File: src/rtl/rtc_display_latch.sv
// rtl/rtc_display_latch.sv - frame-synchronous RTC display latch with shadow/committed banks and alarm blink
module rtc_display_latch #(
  parameter int BLINK_FRAMES = 30
) (
  input  logic       CLK,
  input  logic       RST,
  input  logic       WR_EN,
  input  logic [3:0] WR_ADDR,
  input  logic [7:0] WR_DATA,
  input  logic       VS,
  input  logic       ALARMA_IN,
  output logic [7:0] DIA_T,
  output logic [7:0] MES_T,
  output logic [7:0] ANO_T,
  output logic [7:0] HORA_T,
  output logic [7:0] MINUTO_T,
  output logic [7:0] SEGUNDO_T,
  output logic [7:0] HORAT_T,
  output logic [7:0] MINUTOT_T,
  output logic [7:0] SEGUNDOT_T,
  output logic       ALARMA,
  output logic       PEND,
  output logic [7:0] ERR_CNT
);

  localparam logic [5:0] FC_LAST = 6'(BLINK_FRAMES - 1);

  logic [7:0] shadow_q [9];
  logic [7:0] shadow_d [9];
  logic [7:0] commit_q [9];
  logic [7:0] commit_d [9];
  logic       dirty_q, dirty_d;
  logic       vs_q, vs_d;
  logic [7:0] err_q, err_d;
  logic [5:0] fc_q, fc_d;
  logic       ph_q, ph_d;
  logic       alarma_q, alarma_d;

  logic       wr_ok;
  logic       wr_bad;
  logic       frame_edge;

  // A write is accepted only for a real register and a packed BCD byte.
  assign wr_ok  = WR_EN && (WR_ADDR <= 4'd8) && (WR_DATA[7:4] <= 4'd9) && (WR_DATA[3:0] <= 4'd9);
  assign wr_bad = WR_EN && !wr_ok;

  // VS falling edge seen against the registered copy; acts on the next clock.
  assign frame_edge = vs_q && !VS;

  // Shadow/commit bank: commit copies the pre-write shadow, a coincident write keeps dirty set.
  always_comb begin
    shadow_d = shadow_q;
    commit_d = commit_q;
    dirty_d  = dirty_q;
    err_d    = err_q;
    if (frame_edge && dirty_q) begin
      commit_d = shadow_q;
      dirty_d  = 1'b0;
    end
    if (wr_ok) begin
      shadow_d[WR_ADDR] = WR_DATA;
      dirty_d           = 1'b1;
    end
    if (wr_bad && (err_q != 8'hFF)) begin
      err_d = err_q + 8'd1;
    end
  end

  // Alarm blink: frame counter and phase advance only while the alarm is active.
  always_comb begin
    fc_d     = fc_q;
    ph_d     = ph_q;
    vs_d     = VS;
    alarma_d = ALARMA_IN & ph_q;
    if (!ALARMA_IN) begin
      fc_d = 6'd0;
      ph_d = 1'b1;
    end else if (frame_edge) begin
      if (fc_q == FC_LAST) begin
        fc_d = 6'd0;
        ph_d = ~ph_q;
      end else begin
        fc_d = fc_q + 6'd1;
      end
    end
  end

  // State registers; reset clears both banks so a pre-reset write can never commit.
  always_ff @(posedge CLK or negedge RST) begin
    if (!RST) begin
      for (int i = 0; i < 9; i++) begin
        shadow_q[i] <= 8'h00;
        commit_q[i] <= 8'h00;
      end
      dirty_q  <= 1'b0;
      vs_q     <= 1'b1;
      err_q    <= 8'h00;
      fc_q     <= 6'd0;
      ph_q     <= 1'b1;
      alarma_q <= 1'b0;
    end else begin
      shadow_q <= shadow_d;
      commit_q <= commit_d;
      dirty_q  <= dirty_d;
      vs_q     <= vs_d;
      err_q    <= err_d;
      fc_q     <= fc_d;
      ph_q     <= ph_d;
      alarma_q <= alarma_d;
    end
  end

  assign DIA_T      = commit_q[0];
  assign MES_T      = commit_q[1];
  assign ANO_T      = commit_q[2];
  assign HORA_T     = commit_q[3];
  assign MINUTO_T   = commit_q[4];
  assign SEGUNDO_T  = commit_q[5];
  assign HORAT_T    = commit_q[6];
  assign MINUTOT_T  = commit_q[7];
  assign SEGUNDOT_T = commit_q[8];
  assign ALARMA     = alarma_q;
  assign PEND       = dirty_q;
  assign ERR_CNT    = err_q;

endmodule

File: config.mk
export PLATFORM = ihp-sg13g2
export DESIGN_NAME = rtc_display_latch
export DESIGN_NICKNAME = d
export VERILOG_FILES = /design/src/rtl/rtc_display_latch.sv
export SDC_FILE = /design/constraint.sdc
export NUM_CORES = 1
export LEC_CHECK = 0
export ABC_AREA = 1
export ABC_CLOCK_PERIOD_IN_PS = 1500
export BUFFER_PORTS_ARGS = -buffer_cell sg13g2_buf_2
export CORE_AREA = 18 18 256 165
export DETAILED_ROUTE_END_ITERATION = 16
export DIE_AREA = 0 0 274 183
export SLEW_MARGIN = 20
export SYNTH_ARGS = -nofsm -noshare
export SYNTH_HDL_FRONTEND = slang
export SYNTH_SLANG_ARGS = --single-unit
File: constraint.sdc
create_clock -name CLK -period 1.5 [get_ports CLK]
set_clock_uncertainty 0.05 [all_clocks]
set_input_delay 0.3 -clock CLK [delete_from_list [all_inputs] [get_ports CLK]]
set_output_delay 0.3 -clock CLK [all_outputs]
set_load 0.02 [all_outputs]
==> impl_results.md, run 1 <==
* Post-synth top cells: dfrbpq_1, nand2_1, o21ai_1, mux2_1, inv_1
* Routed wl Metal4 at about 110 µm
* Period Utilization, post-route at 92.5%
* Max-cap viol count at 0
* Leading area contributor after synthesis: dfrbpq_1
* HP Class: in2reg
* Clock transition at path regs at 0.03 ns
* Synth Warn # at 1
* Final worst setup slack at 0.113 ns
* Drt first-iter violations at 170
* Cells after DPL at 682
* Count of input and output buffers at 98
* Remaining antenna violation count at 0
* Num CTS Buffers at 49
* Final net count at 751
* FF+latch count, synth at 162
* Fraction of layout cells with a size suffix above 1 at between 20% and 30%
* Net Count, Synth at 545
* Largest family of logic cells by synthesized area: multiplexers
* Compound-Gate Fraction of Synth Area at 6.42%
* Max-fanout violation count at 1
* Mapped Cells at 528
* Post-Route WL at 22400 µm
* Routed wl Metal3 at 11000 µm
* Post-route DRC at 0
* Cell Pwr Density at 997 nW/µm²
* Root Buffer: buf_8
* Antenna violations before repair at 0
* Number of fill cells in the layout at 1979
* Fin. max-slew vios at 0
* Worst-Margin Slew at 0.340 ns
* Critical path data required time at 1.69 ns
* Vias at 4317
* Post-synthesis xor/xnor area fraction at 0.493%
* Setup_tns at 0 ns
* Largest net degree at the start of global routing at 17
* Critical path type: in2reg
* CP Data Arrival Time at between 1.5 and 2 ns
* Worst-skew pair later-pin latency at 0.36 ns
* Die span in y at roughly 180 µm
* Unrepaired setup endpoints after global routing: no
* FMAX at 0.721 GHz
* Ports at 99
* CP endpoint kind: flip-flop
* Most numerous cell in the Yosys netlist: dfrbpq_1
* Overall routing resource usage at 5.98%
* Mean Syn Cell Area at roughly 22 µm²
* Failing checks: max-fanout violations
* Maximum root-to-sink buffer count at 3
* Global-route wire length before repair at 34400 µm
* CTS Sinks at 162
* Post-DP HPWL at 16800 µm
* Area of the die at between 50000 and 60000 µm²
* Simple logic cell fraction of the synthesized area at 10.4%
* Well Taps at 0
* Maximum level of the CTS H-tree at 5
* Tmin final at 1.39 ns
* RD Place Congestion at 0.501
* Reg2reg path depth at 7
* Chip width at 274 µm
* Post-CTS setup buffers at 0
* Final setup fails at 0
* Via density at 5.88
* Dpl ws at 0.0896 ns
* Area growth from synthesis to layout at 23.5%
* Most used DFF post-synth: dfrbpq_1
* Post-synthesis sequential area ratio at 67.4%
* Mux contribution to synthesized area at approximately 11%
* Num rows at 38
* Maximum VDD drop at 11.5 mV
* Vias in the first global route at 4823
* Initial Utilization at about a third
* CTS tree: built
* Cells on Worst Hold Path at 3
* Global route total overflow at 0
* Worst-path fanout max at 7
* Outcome: finished, violations left
* Max-slew headroom at between 80% and 90%
* Leakage at 1330 nW
* DRT Pass-1 Iters at 4
* Core region area at 34100 µm²
* Final Hold Fails at 0
* N_diodes at 0
* Post-synth top area share at 67.4%
* Post-Layout Cell Count at 734
* Mapped Area at 11800 µm²
* Wirelength per Cell at 30.5 µm
* Metal2 wire length at about 11000 µm
* Top post-synthesis cells by area: dfrbpq_1, mux2_1, nand2_1
* Synth unique cells at 22
* Setup crit start kind: input pin
==> final cells by class <==
class	count	area (µm²)	share of cell area [%]
sequential	162	7940	54.6
multi-input combinational	313	3350	23.0
timing repair buffer	176	1560	10.7
clock buffer	49	1500	10.3
inverter	32	187	1.28
clock inverter	2	10.9	0.0749
==> stage by stage <==
stage / hold WS, ns / util (%) / area, µm² / power (mW)
after floorplan: 0.190 / - / 11800 / 8.99
after global placement: 0.206 / 38.1 / 13000 / 10.0
after detailed placement: 0.204 / 38.1 / 13000 / 10.0
after CTS: 0.0589 / 42.6 / 14500 / 14.6
after global routing: 0.0686 / 42.6 / 14500 / 15.1
final: 0.0737 / 42.6 / 14500 / 14.5
==> kinds of logic (layout without fill, tap and decap cells) <==
kind of cell,count (synthesis),after routing
AOI/OAI and AO/OA,83,83
xor gates and xnor gates,4,4
buffers and inverters,53,259
DFF,162,162
muxes,72,72
and+or+nand+nor,154,154
==> report_power, final <==
| group | switching (mW) | internal, mW |
|---|---|---|
| combinational | 1.07 | 0.977 |
| clock | 1.42 | 3.16 |
| sequential | 0.434 | 7.44 |
| total | 2.92 | 11.6 |
==> metal layers <==
metal	part of all wire, %	up-vias	GRT usage [%]
Metal5	0.094	-	0
Metal4	0.49	2	0
Metal3	49	39	10.7
Metal2	50	1964	13.5
Metal1	-	2312	-
==> what timing repair did <==
item                                   in CTS  in global routing
gates resized for setup                     0                  0
endpoints found under the hold margin       1                  0
hold buffers                                1                  0
==> registers in the layout (all words and copies together), names as in the netlist, 6 cells and up <==
register    flops
fc_q            6
DIA_T           8
HORAT_T         8
MES_T           8
MINUTOT_T       8
SEGUNDOT_T      8
MINUTO_T        8
ANO_T           8
SEGUNDO_T       8
HORA_T          8
shadow_q       72
ERR_CNT         8
==> worst max-delay path: stages <==
cell	delay [ns]
dlygate4sd3_1	0.36
buf_2	0.08
nor2_1	0.09
inv_1	0.09
nor2_1	0.12
buf_2	0.17
buf_1	0.17
mux2_1	0.19
==> cells in the final DEF, fill, tap and decap left out, drive strengths merged, types with 5 or more instances in the layout <==
cell type	instances
buf	224
dfrbpq	162
inv	34
mux2	72
nand2	109
nand3	14
nor2	16
nor2b	5
nor3	7
o21ai	78
==> final timing paths <==
| check | slack [ns] | end | startpoint |
|---|---|---|---|
| max | 0.11 | MINUTO_T[5] | VS |
| min | 0.07 | fc_q[5] | ALARMA_IN |
| max reg2reg | 0.20 | ERR_CNT[6] | ERR_CNT[0] |
| min reg2reg | 0.21 | ALARMA | ph_q |
| max in group asynchronous | 0.75 | shadow_q[52] | RST |
| min in group asynchronous | 0.25 | shadow_q[7] | RST |
Power figures use the tool's default switching activity.
==> run 2: changes to the inputs <==
--- a/config.mk
+++ b/config.mk
@@ -8,9 +8,12 @@
 export ABC_AREA = 1
 export ABC_CLOCK_PERIOD_IN_PS = 1500
 export BUFFER_PORTS_ARGS = -buffer_cell sg13g2_buf_2
+export CELL_PAD_IN_SITES_DETAIL_PLACEMENT = 0
+export CELL_PAD_IN_SITES_GLOBAL_PLACEMENT = 1
 export CORE_AREA = 18 18 256 165
 export DETAILED_ROUTE_END_ITERATION = 16
 export DIE_AREA = 0 0 274 183
+export PLACE_DENSITY_LB_ADDON = 0.1
 export SLEW_MARGIN = 20
 export SYNTH_ARGS = -nofsm -noshare
 export SYNTH_HDL_FRONTEND = slang
==> impl_results.md, run 2 (same netlist as run 1, synthesis figures left out) <==
* CP endpoint kind: flip-flop
* Clock group share of total power at 31.5% (about the same)
* Wirelength per Cell at 31.9 µm (+4.5%)
* Post-Route WL at 23300 µm (+4.1%)
* Initial Utilization at 34.5% (unchanged)
* Area of the die at 50100 µm² (unchanged)
* Chip width at 274 µm (unchanged)
* Final setup fails at 0 (unchanged)
* Worst-Margin Slew at 0.347 ns (+0.00788 ns)
* Switching part of the total power at 20.1% (-0.046 points)
* Overall routing resource usage at 6.24% (+0.26 points)
* Switch Pwr at 2.91 mW (-0.23%)
* Outcome: finished, violations left
* Max-cap viol count at 0 (unchanged)
* DRT Pass-1 Iters at 4 (unchanged)
* Vias at 4334 (+0.39%)
* Leading cell type in the layout, fill and taps excluded: dfrbpq_1
* Vias in the first global route at 4744 (-1.6%)
* Well Taps at 0 (unchanged)
* Max-fanout violation count at 1 (unchanged)
* Critical Path, Cell by Cell: nor2_1, inv_1, nor2_2, buf_4, buf_8, buf_1, mux2_1
* Leakage at 1330 nW (-0.43%)
* Final Hold Fails at 0 (unchanged)
* CTS tree: built
* Metal2 wire length at 11900 µm (+5.2%)
* Max incr delay on CP at 0.21 ns (-0.15 ns)
* Die span in y at 183 µm (unchanged)
* Number of fill cells in the layout at 2006 (+1.4%)
* Fraction of layout cells with a size suffix above 1 at 27.2% (+1.5 points)
* Tmin final at 1.34 ns (-0.0501 ns)
* HP Class: in2reg
* Most frequent cells in the layout: dfrbpq_1, buf_2, nand2_1
* Post-DP HPWL at 17600 µm (+4.5%)
* Critical path data required time at 1.69 ns (about the same)
* Count of input and output buffers at 98 (unchanged)
* Post-CTS setup buffers at 0 (unchanged)
* Setup_tns at 0 ns (unchanged)
* CP Data Arrival Time at 1.53 ns (-0.05 ns)
* CTS Sinks at 162 (unchanged)
* Antenna violations before repair at 0 (unchanged)
* Global route total overflow at 0 (unchanged)
* Largest net degree at the start of global routing at 17 (unchanged)
* CP max stage cell: buf_1
* Setup crit start kind: flip-flop
* RD Place Congestion at 0.489 (-2.3%)
* FMAX at 0.748 GHz (+3.7%)
* Cell Pwr Density at 995 nW/µm² (-0.19%)
* Routed wl Metal3 at 11400 µm (+3.4%)
* Final worst setup slack at 0.163 ns (+0.0501 ns)
* Global-route wire length before repair at 35300 µm (+2.7%)
* Fin util at 42.7% (+0.080 points)
* Period Utilization, post-route at 89.1% (-3.3 points)
* Comb pwr share at 14.1% (about the same)
* Drt first-iter violations at 123 (-28%)
* Unrepaired setup endpoints after global routing: no
* Maximum level of the CTS H-tree at 5 (unchanged)
* Fin. max-slew vios at 0 (unchanged)
* Maximum root-to-sink buffer count at 3 (unchanged)
* Num rows at 38 (unchanged)
* Max-slew headroom at 86.1% (-0.31 points)
* Max reg flops at 72 (unchanged)
* Root Buffer: buf_8
* Clock transition at path regs at 0.03 ns (about the same)
* N_diodes at 0 (unchanged)
* Largest Register: shadow_q
* Internal cell power at 11.6 mW (about the same)
* Via density at 5.93 (+0.81%)
* Remaining antenna violation count at 0 (unchanged)
* Post-route DRC at 0 (unchanged)
* Ports at 99 (unchanged)
* Worst-skew pair later-pin latency at 0.37 ns (about the same)
* Routed wl Metal4 at 82 µm (-25%)
* Area growth from synthesis to layout at 23.7%
* Num CTS Buffers at 49 (unchanged)
* Maximum VDD drop at 10.4 mV (-9.3%)
* Core region area at 34100 µm² (unchanged)
* Failing checks: max-fanout violations
* Critical path type: reg2reg
* Final net count at 748 (-0.40%)
* Worst-path fanout max at 8 (+1)
* Flop pwr share at 54.4% (about the same)
* Dpl ws at -0.193 ns (-0.283 ns)
==> run 2: cell types whose count changed in the layout (fill, tap and decap cells not counted) <==
cell	previous run	this run
buf_8	34	36
nor2_1	10	9
buf_2	118	125
buf_1	50	38
nor2_2	6	7
==> run 2: area by class of cell <==
class / count / area [µm²] / area share [%]
multi-input combinational: 313 / 3350 / 23.0
timing repair buffer: 173 / 1580 / 10.9
clock inverter: 2 / 10.9 / 0.0747
sequential: 162 / 7940 / 54.5
inverter: 32 / 187 / 1.28
clock buffer: 49 / 1500 / 10.3
==> run 2: power by group through the flow <==
stage | clock [mW] | combinational, mW | sequential (mW)
after detailed placement | 0 | 2.09 | 7.96
final | 4.57 | 2.04 | 7.88
after global routing | 4.84 | 2.23 | 8.02
after global placement | 0 | 2.09 | 7.95
after CTS | 4.64 | 2.10 | 7.92
after floorplan | 0 | 0.742 | 8.25
==> run 2: final timing paths <==
kind / startpoint / endpoint / slack, ns / cells after the start
max: vs_q / ANO_T[1] / 0.16 / 7
min: WR_DATA[4] / shadow_q[36] / 0.07 / 3
max reg2reg: vs_q / ANO_T[1] / 0.16 / 7
min reg2reg: ph_q / ALARMA / 0.21 / 1
max in group asynchronous: RST / vs_q / 0.66 / 4
min in group asynchronous: RST / MINUTOT_T[4] / 0.14 / 1
==> run 2: worst max-delay path: cells and delay by family, from the launching register on <==
| kind | cells | cell delay [ns] |
|---|---|---|
| buffers and inverters | 4 | 0.59 |
| flip-flops | 1 | 0.16 |
| multiplexers | 1 | 0.21 |
| AND/OR/NAND/NOR | 2 | 0.21 |
==> run 2: stage by stage <==
| stage | instances | power (mW) | cell area [µm²] | hold slack (ns) |
|---|---|---|---|---|
| CTS | 731 | 14.7 | 14600 | 0.0399 |
| detailed placement | 679 | 10.1 | 13000 | 0.205 |
| finish | 731 | 14.5 | 14600 | 0.0701 |
| floorplan | 528 | 8.99 | 11800 | 0.190 |
| global placement | 677 | 10.0 | 13000 | 0.206 |
| global route | 731 | 15.1 | 14600 | 0.0414 |
==> run 2: what timing repair did <==
| action | in CTS | in global routing |
|---|---|---|
| hold endpoints to repair | 1 | 0 |
| hold buffers | 1 | 0 |
| gates resized for setup | 0 | 1 |
| setup endpoints to repair | 0 | 8 |
==> run 2: layer usage <==
layer	part of all wire (%)	vias to the layer above	track usage [%]
Metal5	0	-	0
Metal4	0.35	0	0
Metal3	49	26	11.1
Metal2	51	2002	14.2
Metal1	-	2306	-
==> run 3: changes to the inputs <==
--- a/config.mk
+++ b/config.mk
@@ -10,9 +10,9 @@
 export BUFFER_PORTS_ARGS = -buffer_cell sg13g2_buf_2
 export CELL_PAD_IN_SITES_DETAIL_PLACEMENT = 0
 export CELL_PAD_IN_SITES_GLOBAL_PLACEMENT = 1
-export CORE_AREA = 18 18 256 165
+export CORE_AREA = 22 22 260 169
 export DETAILED_ROUTE_END_ITERATION = 16
-export DIE_AREA = 0 0 274 183
+export DIE_AREA = 0 0 282 191
 export PLACE_DENSITY_LB_ADDON = 0.1
 export SLEW_MARGIN = 20
 export SYNTH_ARGS = -nofsm -noshare
==> impl_results.md, run 3 (same netlist as run 1, synthesis figures left out) <==
* Worst-Margin Slew at 0.347 ns (-0.0000689 ns)
* Initial Utilization at 34.5% (unchanged)
* Via density at 5.93 (about the same)
* Family with the most delay on the worst path: buffers and inverters
* Routed wl Metal4 at 148 µm (+80%)
* Vias in the first global route at 4754 (+0.21%)
* Max-slew headroom at 86.1% (about the same)
* CP max stage cell: dlygate4sd3_1
* Maximum level of the CTS H-tree at 5 (unchanged)
* Critical path type: in2reg
* Dpl ws at 0.0705 ns (+0.263 ns)
* Area growth from synthesis to layout at 24.1%
* Max-cap viol count at 0 (unchanged)
* Global-route wire length before repair at 35700 µm (+1.3%)
* HP Class: in2reg
* Leakage at 1320 nW (-0.26%)
* Post-Route WL at 23800 µm (+2.1%)
* Area of the die at 53900 µm² (+7.4%)
* FF+latch area at 7940 µm² (unchanged)
* Count of input and output buffers at 98 (unchanged)
* Largest net degree at the start of global routing at 17 (unchanged)
* Max incr delay on CP at 0.36 ns (+0.15 ns)
* Metal2 wire length at 11900 µm (about the same)
* Clock transition at path regs at 0.02 ns (about the same)
* Die span in y at 191 µm (+4.4%)
* Fraction of layout cells with a size suffix above 1 at 26.0% (-1.2 points)
* Maximum VDD drop at 13.9 mV (+34%)
* FMAX at 0.725 GHz (-3.1%)
* Footprint of the multi-input gates at 3350 µm² (-0.11%)
* Root Buffer: buf_8
* CP Data Arrival Time at 1.58 ns (+0.05 ns)
* Cells after DPL at 679 (unchanged)
* Fin util at 42.8% (+0.13 points)
* Leading cell type in the layout, fill and taps excluded: dfrbpq_1
* Failing checks: max-fanout violations
* Drt first-iter violations at 129 (+4.9%)
* Well Taps at 0 (unchanged)
* Worst-skew pair later-pin latency at 0.37 ns (about the same)
* N_diodes at 0 (unchanged)
* DRT Pass-1 Iters at 4 (unchanged)
* Max-fanout violation count at 1 (unchanged)
* Setup crit start kind: input pin
* RD Place Congestion at 0.506 (+3.5%)
* Wirelength per Cell at 32.6 µm (+2.1%)
* Fin Hold WS at 0.0793 ns (+0.00916 ns)
* Core region area at 34100 µm² (unchanged)
* Most frequent cells in the layout: dfrbpq_1, buf_2, nand2_1
* Antenna violations before repair at 0 (unchanged)
* Worst-path fanout max at 8 (unchanged)
* Setup_tns at 0 ns (unchanged)
* Final setup fails at 0 (unchanged)
* Post-Layout Cell Count at 731 (unchanged)
* Maximum root-to-sink buffer count at 3 (unchanged)
* Num rows at 38 (unchanged)
* Fin. max-slew vios at 0 (unchanged)
* Num CTS Buffers at 49 (unchanged)
* Vias at 4336 (+0.046%)
* Number of fill cells in the layout at 2008 (+0.10%)
* Post-DP Area at 13100 µm² (+0.32%)
* CTS tree: built
* Critical Path, Cell by Cell: dlygate4sd3_1, buf_2, nor2_1, inv_1, nor2_1, buf_1, buf_8, buf_8, mux2_1
* Total power at 14.5 mW (+0.22%)
* Global route total overflow at 0 (unchanged)
* Overall routing resource usage at 5.92% (-0.32 points)
* CTS Sinks at 162 (unchanged)
* CP Buf/Inv Count at 6 (+2)
* CP endpoint kind: flip-flop
* Critical path data required time at 1.70 ns (about the same)
* Ports at 99 (unchanged)
* Top layer in use: Metal4
* Outcome: finished, violations left
* Largest Register: shadow_q
* Final net count at 748 (unchanged)
* Chip width at 282 µm (+2.9%)
* Final worst setup slack at 0.121 ns (-0.0425 ns)
* Cell Pwr Density at 994 nW/µm² (about the same)
* Unrepaired setup endpoints after global routing: no
* Period Utilization, post-route at 92.0% (+2.8 points)
* Remaining antenna violation count at 0 (unchanged)
* Post-route cell area at 14600 µm² (+0.30%)
* Post-DP HPWL at 18000 µm (+2.1%)
* Final Hold Fails at 0 (unchanged)
* Max reg flops at 72 (unchanged)
* Routed wl Metal3 at 11800 µm (+3.7%)
* Post-route DRC at 0 (unchanged)
* R2r setup slk at 0.23 ns (+0.07 ns)
* Tmin final at 1.38 ns (+0.0425 ns)
## run 3: layout make-up
cell class | count | area share, %
clock buffers | 49 | 10.3
clock inverters | 2 | 0.0745
inverters | 32 | 1.28
multi-input cells | 313 | 22.9
flip-flops and latches | 162 | 54.3
repair buffers | 173 | 11.2
## run 3: final timing paths
check | start | end | cells past startpoint
min in group asynchronous | RST | ANO_T[0] | 2
max in group asynchronous | RST | shadow_q[1] | 3
min reg2reg | ph_q | ALARMA | 1
min | ALARMA_IN | fc_q[5] | 3
max | VS | SEGUNDO_T[0] | 9
max reg2reg | ERR_CNT[0] | ERR_CNT[6] | 7
## run 3: routing by layer
layer	up-vias	global-route usage (%)
Metal5	-	0
Metal3	21	10.5
Metal1	2316	-
Metal2	1999	13.4
Metal4	0	0
## run 3: tightest hold or removal path: stages
cell and delay (ns):
buf_2 0.08, o21ai_1 0.05, a21oi_1 0.03
## run 3: report_power, final
part | internal [mW] | switching (mW) | total [mW]
Clock | 3.16 | 1.41 | 4.57
Sequential | 7.44 | 0.448 | 7.89
Combinational | 1.00 | 1.07 | 2.07
## run 3: what timing repair did
action,in CTS,in global routing
setup buffers,0,0
gates resized for setup,0,1
hold endpoints to repair,1,0
endpoints found under the setup margin,0,5
hold buffers,1,0
